===== config.mk =====
export PLATFORM = asap7
export DESIGN_NAME = adc0804_sampler
export DESIGN_NICKNAME = d
export VERILOG_FILES = /design/src/rtl/adc0804_sampler.sv
export SDC_FILE = /design/constraint.sdc
export NUM_CORES = 1
export LEC_CHECK = 0
export BUFFER_PORTS_ARGS = -buffer_cell BUFx2_ASAP7_75t_R
export CORE_UTILIZATION = 64
export CORNER = BC
export DETAILED_ROUTE_END_ITERATION = 12
export HOLD_SLACK_MARGIN = 2.0
export PLACE_DENSITY_LB_ADDON = 0.2
export SLEW_MARGIN = 20
export SYNTH_ARGS = -nofsm -noshare
export SYNTH_HDL_FRONTEND = slang
export SYNTH_SLANG_ARGS = --single-unit

===== constraint.sdc =====
# times in ps, capacitances in fF
create_clock -name clk -period 450 [get_ports clk]
set_input_delay 90 -clock clk [delete_from_list [all_inputs] [get_ports clk]]
set_output_delay 90 -clock clk [all_outputs]
set_load 2 [all_outputs]

===== src/rtl/adc0804_sampler.sv =====
// Periodic conversion controller for an 8-bit parallel ADC (ADC0804-style CS/WR/RD/INTR handshake).
// Emits each captured result as a registered sample with a one-cycle valid strobe.
module adc0804_sampler #(
  parameter int unsigned SAMPLE_DIV     = 250_000,
  parameter int unsigned WR_CYCLES      = 4,
  parameter int unsigned RD_CYCLES      = 8,
  parameter int unsigned TIMEOUT_CYCLES = 5_000
) (
  input  logic       clk,
  input  logic       reset_n,
  input  logic       enable,
  input  logic       clear_err,
  input  logic [7:0] adc_data,
  input  logic       adc_intr_n,
  output logic       adc_cs_n,
  output logic       adc_wr_n,
  output logic       adc_rd_n,
  output logic [7:0] sample,
  output logic       sample_valid,
  output logic       busy,
  output logic       timeout_err,
  output logic       overrun
);

  localparam int unsigned TW            = $clog2(SAMPLE_DIV);
  localparam int unsigned CW            = $clog2(TIMEOUT_CYCLES + WR_CYCLES + RD_CYCLES + 1);
  localparam int unsigned IGNORE_CYCLES = 3;

  typedef enum logic [2:0] {
    IDLE,
    START,
    WAIT_INTR,
    READ,
    DONE
  } state_t;

  state_t        state;
  logic [TW-1:0] tick_cnt;
  logic [CW-1:0] step;
  logic [1:0]    intr_sync;
  logic          intr_synced;
  logic          tick;

  // Two-flop synchronizer for the asynchronous INTR pin; idles high.
  always_ff @(posedge clk or negedge reset_n) begin
    if (!reset_n) begin
      intr_sync <= 2'b11;
    end else begin
      intr_sync <= {intr_sync[0], adc_intr_n};
    end
  end

  assign intr_synced = intr_sync[1];

  // Sample-rate divider; held at zero while disabled so re-enabling restarts a full period.
  always_ff @(posedge clk or negedge reset_n) begin
    if (!reset_n) begin
      tick_cnt <= '0;
    end else if (!enable) begin
      tick_cnt <= '0;
    end else if (tick_cnt == TW'(SAMPLE_DIV - 1)) begin
      tick_cnt <= '0;
    end else begin
      tick_cnt <= tick_cnt + TW'(1);
    end
  end

  assign tick = enable && (tick_cnt == TW'(SAMPLE_DIV - 1));

  // Handshake sequencer; error flags are written last so a same-cycle set beats clear_err.
  always_ff @(posedge clk or negedge reset_n) begin
    if (!reset_n) begin
      state        <= IDLE;
      step         <= '0;
      adc_cs_n     <= 1'b1;
      adc_wr_n     <= 1'b1;
      adc_rd_n     <= 1'b1;
      sample       <= '0;
      sample_valid <= 1'b0;
      busy         <= 1'b0;
      timeout_err  <= 1'b0;
      overrun      <= 1'b0;
    end else begin
      sample_valid <= 1'b0;
      if (clear_err) begin
        timeout_err <= 1'b0;
        overrun     <= 1'b0;
      end
      if (tick && (state != IDLE)) begin
        overrun <= 1'b1;
      end

      case (state)
        IDLE: begin
          if (tick) begin
            state    <= START;
            step     <= '0;
            adc_cs_n <= 1'b0;
            adc_wr_n <= 1'b0;
            busy     <= 1'b1;
          end
        end
        START: begin
          if (step == CW'(WR_CYCLES - 1)) begin
            state    <= WAIT_INTR;
            step     <= '0;
            adc_cs_n <= 1'b1;
            adc_wr_n <= 1'b1;
          end else begin
            step <= step + CW'(1);
          end
        end
        WAIT_INTR: begin
          // The first synchronizer outputs may still reflect INTR from before this conversion.
          if ((step >= CW'(IGNORE_CYCLES)) && !intr_synced) begin
            state    <= READ;
            step     <= '0;
            adc_cs_n <= 1'b0;
            adc_rd_n <= 1'b0;
          end else if (step == CW'(TIMEOUT_CYCLES - 1)) begin
            state       <= IDLE;
            step        <= '0;
            busy        <= 1'b0;
            timeout_err <= 1'b1;
          end else begin
            step <= step + CW'(1);
          end
        end
        READ: begin
          if (step == CW'(RD_CYCLES - 1)) begin
            state        <= DONE;
            step         <= '0;
            sample       <= adc_data;
            sample_valid <= 1'b1;
            adc_cs_n     <= 1'b1;
            adc_rd_n     <= 1'b1;
          end else begin
            step <= step + CW'(1);
          end
        end
        DONE: begin
          state <= IDLE;
          busy  <= 1'b0;
        end
        default: begin
          state    <= IDLE;
          step     <= '0;
          adc_cs_n <= 1'b1;
          adc_wr_n <= 1'b1;
          adc_rd_n <= 1'b1;
          busy     <= 1'b0;
        end
      endcase
    end
  end

endmodule


After elaboration in Yosys (flattened, before gate mapping):

Cells that the tools add are included.

* register bits: 51
* bits in latches: 0
* bits in writable memories: 0
* memory bits (read-only): 0
* output and inout port bits: 15
* logic and storage cells: 84
* memories kept: 0

* add/sub/neg operators: 2
* multipliers: 0
* div/mod/pow operators: 0
* order comparisons: 1
* equality and inequality tests: 15
* shifts and indexed selects: 0
* multiplexer cells: 33
* bitwise gates (word level): 4
* reductions and logical operators: 17

Operators by type and width (number)
* two-way mux 13 bit: 5
* case mux 13 bit (5 select lines): 1
* two-way mux 18 bit: 2
* adder 18 x 1 -> 18 bit, second input constant: 1
* equality test 18 bit, second input constant: 1
* two-way mux 1 bit: 15
* two-way mux 3 bit: 5
* adder 13 x 1 -> 13 bit, second input constant: 1
* equality test 13 bit, second input constant: 1
* equality test 13 x 2 -> 1 bit, second input constant: 1
* equality test 13 x 3 -> 1 bit, second input constant: 1
* >= comparator 13 x 2 -> 1 bit, second input constant: 1
* != test 2 bit, second input constant: 6
* case mux 3 bit (4 select lines): 1
* case mux 1 bit (3 select lines): 3
* AND reduction 4 bit: 2
* equality test 3 x 2 -> 1 bit, second input constant: 2
* AND reduction 3 bit: 2
* OR reduction 3 bit: 2
* case mux 1 bit (5 select lines): 1
* AND reduction 5 bit: 1
* NOT 1 bit: 4
* AND reduction 2 bit: 2
* equality test 3 x 1 -> 1 bit, second input constant: 1
* 8 further kinds: 10

Depth between registers and ports, before layout:

Gate-level depths: netlist (run 1).

* word-level depth: 4
* depth in mapped cells: 8
* gate-level depth less buffers: 6

Worst setup path before layout (run 1):

Ideal clock, no wire load.

* path type: input to register
* start point: input enable
* end point: register step[7]
* library setup time: 14.6 ps
* data arrival time: 247.7 ps
* required time: 435.4 ps
* path slack: 187.7 ps
* stages on the path: 7
* buffers on the path: 1
* cells stage by stage: NAND2x1 -> OR5x1 -> OA31x2 -> BUFx3 -> OR4x1 -> XOR2x2 -> AND2x2

* cells in the longest elaborated chain, start to end: 3

Ends and longest elaborated chain
* from (decl): line 11 `input logic enable,`
* logical AND 1 bit: line 68 `assign tick = enable && (tick_cnt == TW'(SAMPLE_DIV - 1));`
* != test 2 bit (no line)
* AND reduction 2 bit (no line)
* to (signal assigned): line 110 `step <= step + CW'(1);`
* to (signal assigned): line 126 `step <= step + CW'(1);`
* to (signal assigned): line 138 `step <= step + CW'(1);`
* to (decl): line 39 `logic [CW-1:0] step;`

No other way between the ends.
A chain may end at the register's enable or synchronous reset.

Worst setup path in the final report (run 1):

* start point: register tick_cnt[0]
* end point: register tick_cnt[17]

* cells in the longest elaborated chain, start to end: 3

Ends and longest elaborated chain
* from (decl): line 38 `logic [TW-1:0] tick_cnt;`
* from (signal assigned): line 64 `tick_cnt <= tick_cnt + TW'(1);`
* adder 18 x 1 -> 18 bit / equality test 18 bit (equally long branches): line 64, 61
* two-way mux 18 bit (*): line 61 `end else if (tick_cnt == TW'(SAMPLE_DIV - 1)) begin`
* two-way mux 18 bit (*): line 59 `end else if (!enable) begin`

Mark *: on every way between the ends. The rest lies on a longest branch, timed or not.

==> impl_metrics.csv, run 1 <==
group,metric,value,unit
sta,fin_skew,5.13,ps
sta,hold_viol_final,0,
sta,rsz0062_at_grt,"false",
place,placed_cells,379,
setup_path,cp-end-kind,"flop",
place,dpl_cell_area,43.0,µm²
floorplanning,die_width,9.68,µm
global_routing,grt_pass1_wl,986,µm
global_routing,grt_usage,8.26,%
synth,synth_warnings,1,
pwr,p_int,0.163,mW
synth,ys_ff_latch,51,
pwr,p_leak,21.7,nW
layout,syn_to_final_growth,16.8,%
detailed_routing,wl,580,µm
clocking,htreeDepth,2,
global_routing,gr-total-overflow,0,
synth,synth_area_leaders,"DFFASRHQNx1, AND2x2, AND3x1, NAND2x1, INVx1",
place,routabilityCongestion,0.526,
floorplanning,die_y,9.68,µm
global_routing,grt_pass1_vias,2239,
layout,finalInstanceArea,44.1,µm²
setup_path,worst-setup-path-type,"reg2reg",
sta,timing.fmax,3.56,GHz
sta,hold_slack,30.3,ps
floorplanning,design.die.area,93.7,µm²
setup_path,crit_buf_inv,0,
clocking,root_buffer,"BUFx2",
sta,setup_violations,0,
layout,diodes,0,
layout,fin_nets,343,
clocking,cts_buffers,5,
synth,syn_inst,253,
detailed_routing,vias,2455,
pwr,p_per_area,5170,mW/mm²
pwr,p_clk_share,50.0,%
clocking,postCtsSetupRepairBufs,0,
clocking,clock-sinks,51,
pwr,irDropWorstVdd,0.00162,V
clocking,tritoncts,"done",
place,port_buffers,27,
detailed_routing,vias_per_cell,6.34,
setup_path,critPathMaxFanout,6,
place,hpwl,420,µm
layout,utilization,76.6,%
detailed_routing,routedWlPerCell,1.50,µm
synth,yosysTopAreaCellShare,51.2,%
setup_path,arrival,309,ps
detailed_routing,postRouteAntennaNets,0,
min_path,hold_class,"reg2reg",
job,cap_violations,0,
setup_path,cp_common_cell,"OR5x1",
detailed_routing,post-route-drc-count,0,
layout,n_fill_cell,290,
setup_path,critPathMaxStageDelay,62,ps
detailed_routing,drt-pass1-iter-count,4,
pwr,switching_power,0.0648,mW
setup_path,path_delay_family,"simple AND/OR/NAND/NOR gates",
synth,yosysTopAreaCell,"DFFASRHQNx1",
sta,fin_crit_sh,62.4,%
floorplanning,start_util,65.6,%
setup_path,worst_setup_path_start_kind,"flop",
setup_path,crit_chain,"OR5x1 -> OR5x1 -> OR4x2 -> OR3x2 -> XOR2x2 -> AND2x2",
layout,instances_no_fill,387,
sta,finalWorstSetupSlack,169,ps
clocking,cts_hold_buf,0,
clocking,clock_latency,43,ps
clocking,cts_resized,0,
global_routing,grt_max_degree,52,
synth,avgSynthCellArea,0.149,µm²
synth,synth_area,37.7,µm²
run_status,outcome,"complete, no violations",
sta,worst_pin_slew,170,ps
pwr,comb_power_share,6.0,%
detailed_routing,first_iter_violations,96,
sta,drv_slew,0,
synth,ys_types,29,
floorplanning,io_pins,28,
sta,maxSlewHeadroom,46.8,%
synth,yosysSeqAreaShare,51.2,%
setup_path,required,479,ps
layout,mostFrequentLayoutCells,"DFFASRHQNx1, TIEHIx1, BUFx2",
clocking,clkTransAtPathRegs,34,ps
pwr,power,0.228,mW
sta,setup-tns-final,0,ps
clocking,clk_path_buf_depth,2,
floorplanning,rows,28,
pwr,power_frac_seq,44.0,%
layout,drive_above_1_share,27.5,%
setup_path,crit_path_top_delay_cell,"DFFASRHQNx1",
floorplanning,core_area,57.6,µm²
sta,period_minus_slack,281,ps
place,pre_cts_ws,160,ps
pwr,p_sw_share,28.4,%
-- synth_stat cells --
| library cell | instances |
|---|---|
| AOI21x1 | 3 |
| OR4x2 | 2 |
| NAND2x1 | 19 |
| AND2x2 | 23 |
| OR2x2 | 4 |
| OR3x1 | 14 |
| BUFx3 | 1 |
| INVx1 | 31 |
| AND4x1 | 3 |
| OR3x2 | 1 |
| NOR2x1 | 7 |
| OA21x2 | 6 |
| OR3x4 | 2 |
| XOR2x2 | 8 |
| OAI21x1 | 9 |
| OAI22x1 | 2 |
| OA211x2 | 4 |
| AND3x1 | 19 |
| DFFASRHQNx1 | 51 |
| AO22x1 | 2 |
| BUFx2 | 6 |
| OA31x2 | 1 |
| TIEHIx1 | 1 |
| OR5x1 | 3 |
| OR2x4 | 3 |
| AO21x1 | 14 |
| OR4x1 | 11 |
| XNOR2x2 | 2 |
| NAND3x1 | 1 |
-- final timing paths --
check | start | end | slack, ps | depth (start not counted)
min | intr_sync[0] | intr_sync[1] | 30 | 1
min in group asynchronous | reset_n | sample[2] | 74 | 1
max | tick_cnt[0] | tick_cnt[17] | 169 | 6
max in group asynchronous | reset_n | intr_sync[1] | 306 | 1
min reg2reg | intr_sync[0] | intr_sync[1] | 30 | 1
max reg2reg | tick_cnt[0] | tick_cnt[17] | 169 | 6
-- flip-flops by register name, indices dropped and copies added (netlist names) --
name	count
tick_cnt	18
step	13
sample	8
state	3
intr_sync	2
adc_cs_n	1
adc_rd_n	1
adc_wr_n	1
busy	1
overrun	1
sample_valid	1
timeout_err	1
-- layer usage --
layer	global-route usage (%)	routed length, µm	up-vias
M5	1.88	11	0
M7	0	0	-
M2	19.2	212	1345
M3	16.6	288	141
M4	2.75	68	19
M1	-	-	950
M6	0	0	0
-- worst register-to-register path, stage by stage (launching register included) --
cell         delay, ps
DFFASRHQNx1         62
OR5x1               48
OR5x1               48
OR4x2               43
OR3x2               29
XOR2x2              25
AND2x2              14
-- power by group through the flow --
| stage | logic [mW] | registers, mW | clock network [mW] |
|---|---|---|---|
| 6_report | 0.0136 | 0.100 | 0.114 |
| 2_1_floorplan | 0.00742 | 0.103 | 0 |
| 5_1_grt | 0.0146 | 0.100 | 0.118 |
| 3_5_place_dp | 0.0135 | 0.103 | 0 |
| 3_3_place_gp | 0.0134 | 0.103 | 0 |
| 4_1_cts | 0.0135 | 0.100 | 0.115 |
-- cell families (layout without fill, tap and decap cells) --
| family | Yosys count | after routing | synth area share, % |
|---|---|---|---|
| buf+inv | 38 | 66 | 4.98 |
| other cells | 1 | 51 | 0.116 |
| xor+xnor | 10 | 10 | 4.25 |
| compound gates | 41 | 41 | 11.9 |
| simple gates | 112 | 112 | 27.6 |
| flops | 51 | 51 | 51.2 |
-- area by class of cell --
cell class | count | area, µm² | area share [%]
sequential | 51 | 19.3 | 43.9
timing repair buffer | 27 | 1.97 | 4.47
clock buffer | 8 | 1.06 | 2.41
inverter | 31 | 1.36 | 3.08
tap | 56 | 1.63 | 3.70
tie | 51 | 2.23 | 5.06
multi-input combinational | 163 | 16.5 | 37.4
Power figures use the tool's default switching activity.
==> inputs of run 2 (changes only) <==
- CORE_UTILIZATION: 64 -> 59
- clock period: 450 -> 280 ps (I/O delays scaled with it)
==> run 2 against run 1 <==
Worst setup slack lost 160 ps. Flip-flop and latch count unchanged. Clock power grew 28%. Critical path type unchanged. Final cell count grew 2.3%. Die area rose by 6.7%. Register-to-register slack worse by 160 ps. Wire length rose by 4.0%. Core utilization decreased by 5.0 points. Non-clock buffer count rose by 7. First-iteration DRC count fell by 48%.
==> impl_metrics.csv, run 2 (synthesis gave the netlist of run 1 again) <==
group,metric,value,unit
sta,timing.fmax,3.76,GHz
detailed_routing,postRouteAntennaNets,0,
pwr,irDropWorstVdd,0.00282,V
detailed_routing,routedWlPerCell,1.52,µm
place,port_buffers,27,
job,cap_violations,0,
floorplanning,core_area,62.2,µm²
detailed_routing,drt-pass1-iter-count,3,
setup_path,required,310,ps
clocking,clock-sinks,51,
clocking,root_buffer,"BUFx2",
clocking,clk_path_buf_depth,2,
setup_path,reg2reg_slack,14,ps
floorplanning,die_width,10.0,µm
place,pre_cts_ws,19.7,ps
sta,worst_pin_slew,97.7,ps
clocking,clkTransAtPathRegs,35,ps
sta,fin_skew,5.22,ps
sta,maxSlewHeadroom,69.5,%
setup_path,r2r-start,"tick_cnt[0]",
floorplanning,die_y,10.0,µm
clocking,tritoncts,"done",
run_status,outcome,"complete, no violations",
layout,syn_to_final_growth,17.8,%
layout,mostFrequentLayoutCells,"DFFASRHQNx1, TIEHIx1, BUFx2",
floorplanning,start_util,60.7,%
detailed_routing,wl,603,µm
floorplanning,design.die.area,100,µm²
setup_path,critPathMaxFanout,11,
min_path,hp-start,"adc_intr_n",
layout,fin_nets,350,
pwr,p_leak,22.2,nW
setup_path,cp-end-kind,"flop",
sta,hold_viol_final,0,
layout,top_regs,"tick_cnt (18), step (13), sample (8)",
min_path,hold_class,"in2reg",
floorplanning,io_pins,28,
clocking,cts_resized,0,
clocking,cts_hold_buf,0,
setup_path,worst_setup_path_start_kind,"flop",
place,routabilityCongestion,0.539,
setup_path,worst-setup-path-type,"reg2reg",
clocking,postCtsSetupRepairBufs,0,
clocking,htreeDepth,2,
detailed_routing,first_iter_violations,50,
setup_path,arrival,297,ps
global_routing,grt_max_degree,29,
sta,hold_slack,9.15,ps
sta,rsz0062_at_grt,"false",
layout,largest_reg_flops,18,
layout,drive_above_1_share,29.0,%
sta,drv_slew,0,
clocking,cts_buffers,5,
sta,fin_crit_sh,95.1,%
place,hpwl,457,µm
pwr,p_per_area,7430,mW/mm²
sta,finalWorstSetupSlack,13.8,ps
detailed_routing,vias_per_cell,6.29,
global_routing,gr-total-overflow,0,
global_routing,grt_pass1_vias,2319,
layout,regMostFlops,"tick_cnt",
sta,period_minus_slack,266,ps
global_routing,grt_usage,7.80,%
sta,setup_violations,0,
setup_path,crit_path_start,"tick_cnt[0]",
layout,diodes,0,
detailed_routing,post-route-drc-count,0,
floorplanning,rows,29,
detailed_routing,vias,2490,
sta,setup-tns-final,0,ps
global_routing,grt_pass1_wl,1010,µm
clocking,clock_latency,43,ps
run 2: cell type report:
class / count / area, µm²
Sequential cell: 51 / 19.3
Fill cell: 332 / 17.7
Multi-Input combinational cell: 163 / 16.5
Timing Repair Buffer: 34 / 2.58
Tie cell: 51 / 2.23
Tap cell: 58 / 1.69
Inverter: 31 / 1.36
Clock buffer: 6 / 0.598
Clock inverter: 2 / 0.175
run 2: final timing paths:
path / cells past startpoint / to
max: 6 / step[7]
min: 1 / intr_sync[0]
max reg2reg: 6 / step[7]
min reg2reg: 1 / intr_sync[1]
max in group asynchronous: 2 / step[6]
min in group asynchronous: 1 / sample[6]
run 2: routing by layer:
layer	vias up	wire, µm	global-route usage, %
M4	19	58	2.18
M2	1373	226	17.3
M1	964	-	-
M7	-	0	0
M5	0	14	2.01
M6	0	0	0
M3	134	304	16.4
run 2: where the power goes:
group | total [mW] | switching [mW] | internal (mW)
clock network | 0.146 | 0.0917 | 0.0541
registers | 0.161 | 0.00238 | 0.158
logic | 0.0236 | 0.0164 | 0.00721
total | 0.330 | 0.111 | 0.220
run 2: critical path, cell delays in order (launching register included):
cell and delay, ps:
DFFASRHQNx1 62, OR4x2 40, OR5x1 35, OA31x2 31, OR4x1 42, XOR2x2 29
AND2x2 14
run 2: per-stage QoR:
| stage | utilization (%) | cell area, µm² | power, mW | std cells |
|---|---|---|---|---|
| after floorplan | - | 39.9 | 0.178 | 303 |
| after global placement | 70.3 | 43.7 | 0.189 | 388 |
| after detailed placement | 70.3 | 43.7 | 0.189 | 388 |
| after CTS | 71.5 | 44.5 | 0.332 | 396 |
| after global routing | 71.5 | 44.5 | 0.341 | 396 |
| final | 71.5 | 44.5 | 0.330 | 396 |
==> inputs of run 3 (changes only) <==
- CORE_UTILIZATION: 59 -> 53
- clock period: 280 -> 224 ps (I/O delays scaled with it)
==> run 3 against run 2 <==
Core utilization down 0.23 points. The run now ends with negative setup slack unresolved. Largest cell class unchanged. Critical endpoint is now tick_cnt[17]. Final cell count up 9.8%. Global-route usage down 0.39 points. Worst hold slack worse by 3.6 ps.
==> impl_metrics.csv, run 3 (synthesis gave the netlist of run 1 again) <==
group,metric,value,unit
sta,period_minus_slack,240,ps
floorplanning,rows,30,
setup_path,ff2ff_path_depth,6,
layout,mostFrequentLayoutCells,"DFFASRHQNx1, TIEHIx1, BUFx3",
layout,regArea,19.3,µm²
pwr,p_per_area,8640,mW/mm²
floorplanning,start_util,55.7,%
floorplanning,io_pins,28,
place,dpl_cell_area,46.3,µm²
clocking,root_buffer,"BUFx2",
sta,maxSlewHeadroom,70.0,%
setup_path,worst_setup_path_start_kind,"flop",
clocking,cts_buffers,5,
place,hpwl,489,µm
sta,finalWorstSetupSlack,-15.8,ps
clocking,clock-sinks,51,
detailed_routing,postRouteAntennaNets,0,
sta,worst_pin_slew,96.0,ps
setup_path,crit_path_start,"tick_cnt[2]",
detailed_routing,drt-pass1-iter-count,4,
detailed_routing,wl,635,µm
setup_path,cp-end-kind,"flop",
floorplanning,die_y,10.4,µm
layout,top_regs,"tick_cnt (18), step (13), sample (8)",
detailed_routing,wl_m3,324,µm
detailed_routing,vias_per_cell,6.11,
place,placed_cells,418,
floorplanning,design.die.area,109,µm²
detailed_routing,routedLengthm2,243,µm
sta,rsz0062_at_grt,"true",
sta,timing.fmax,4.17,GHz
min_path,whs_endpoint,"overrun",
sta,setup_violations,9,
global_routing,gr-total-overflow,0,
clocking,htreeDepth,2,
run_status,outcome,"finished, violations left",
sta,fin_skew,4.93,ps
place,port_buffers,27,
place,routabilityCongestion,0.533,
global_routing,grt_usage,7.40,%
sta,fin_crit_sh,107,%
global_routing,grt_max_degree,29,
detailed_routing,routedWlPerCell,1.46,µm
layout,utilization,71.3,%
layout,syn_to_final_growth,28.0,%
floorplanning,core_area,67.8,µm²
setup_path,worst-setup-path-type,"reg2reg",
pwr,irDropWorstVdd,0.00418,V
setup_path,critPathMaxFanout,4,
setup_path,reg2reg_slack,-16,ps
layout,multi_input_area,16.9,µm²
pwr,p_leak,28.7,nW
sta,hold_viol_final,0,
min_path,min_path_cells,2,
min_path,hp-start,"clear_err",
layout,finalInstanceArea,48.3,µm²
detailed_routing,m4_length,50,µm
detailed_routing,vias,2658,
setup_path,arrival,270,ps
run_status,failed_checks,"negative setup slack",
sta,drv_slew,0,
pwr,power,0.418,mW
clocking,tritoncts,"done",
setup_path,reg2reg_to,"tick_cnt[17]",
detailed_routing,post-route-drc-count,0,
floorplanning,die_width,10.4,µm
clocking,clk_path_buf_depth,2,
clocking,clkTransAtPathRegs,35,ps
clocking,clock_latency,43,ps
setup_path,required,254,ps
layout,n_fill_cell,347,
layout,instances_no_fill,435,
place,pre_cts_ws,-13.6,ps
job,cap_violations,0,
layout,diodes,0,
setup_path,r2r-start,"tick_cnt[2]",
layout,regMostFlops,"tick_cnt",
layout,drive_above_1_share,37.1,%
layout,largest_reg_flops,18,
detailed_routing,first_iter_violations,52,
global_routing,grt_pass1_vias,2444,
layout,fin_nets,387,
min_path,hold_class,"in2reg",
global_routing,grt_pass1_wl,1080,µm
[run 3: through the flow]
stage / hold WS, ps / setup TNS, ps
2_1_floorplan: 19.0 / -149
3_3_place_gp: 31.3 / -48.1
3_5_place_dp: 31.6 / -75.0
4_1_cts: 4.54 / -40.1
5_1_grt: 2.50 / -95.9
6_report: 5.53 / -48.9
[run 3: critical path, cell delays in order (launching register included)]
cell	delay, ps
DFFASRHQNx1	50
OR5x1	39
OR5x1	38
OR4x2	34
OR3x2	27
XOR2x2	24
AND2x2	14
[run 3: power breakdown]
group / internal, mW / total [mW] / switching, mW
registers: 0.198 / 0.200 / 0.00165
clock network: 0.0676 / 0.182 / 0.115
logic: 0.0131 / 0.0358 / 0.0227
[run 3: per-layer routing]
layer  global-route usage [%]  vias to the layer above  share of wire [%]
M1                          -                     1038                  -
M2                       17.1                     1464                 38
M3                       15.2                      138                 51
M4                       1.63                       18                7.9
M5                       2.11                        0                2.5
M6                          0                        0                  0
M7                          0                        -                  0
[run 3: final cells by class]
class,instances,share of cell area [%]
flip-flops and latches,51,40.0
multi-input cells,163,34.9
repair buffers,71,12.5
clock buffers,6,1.24
inverters,31,2.81
clock inverters,2,0.362
well taps,60,3.62
tie cells,51,4.62
[run 3: what timing repair did]
action / CTS / global route
cloned: 0 / 0
setup buffers: 6 / 3
pin swaps: 8 / 10
endpoints found under the hold margin: 1 / 0
endpoints found under the setup margin: 16 / 15
resized for setup: 4 / 4
hold buffers: 1 / 0
[run 3: worst max-delay path by stage]
stage                         to  slack, ps  cells after the start
CTS                 tick_cnt[17]        -14                      6
floorplan           tick_cnt[17]        -32                      6
global placement         step[7]        -11                      6
global route        tick_cnt[17]        -19                      6
finish              tick_cnt[17]        -16                      6
detailed placement       step[7]        -14                      6
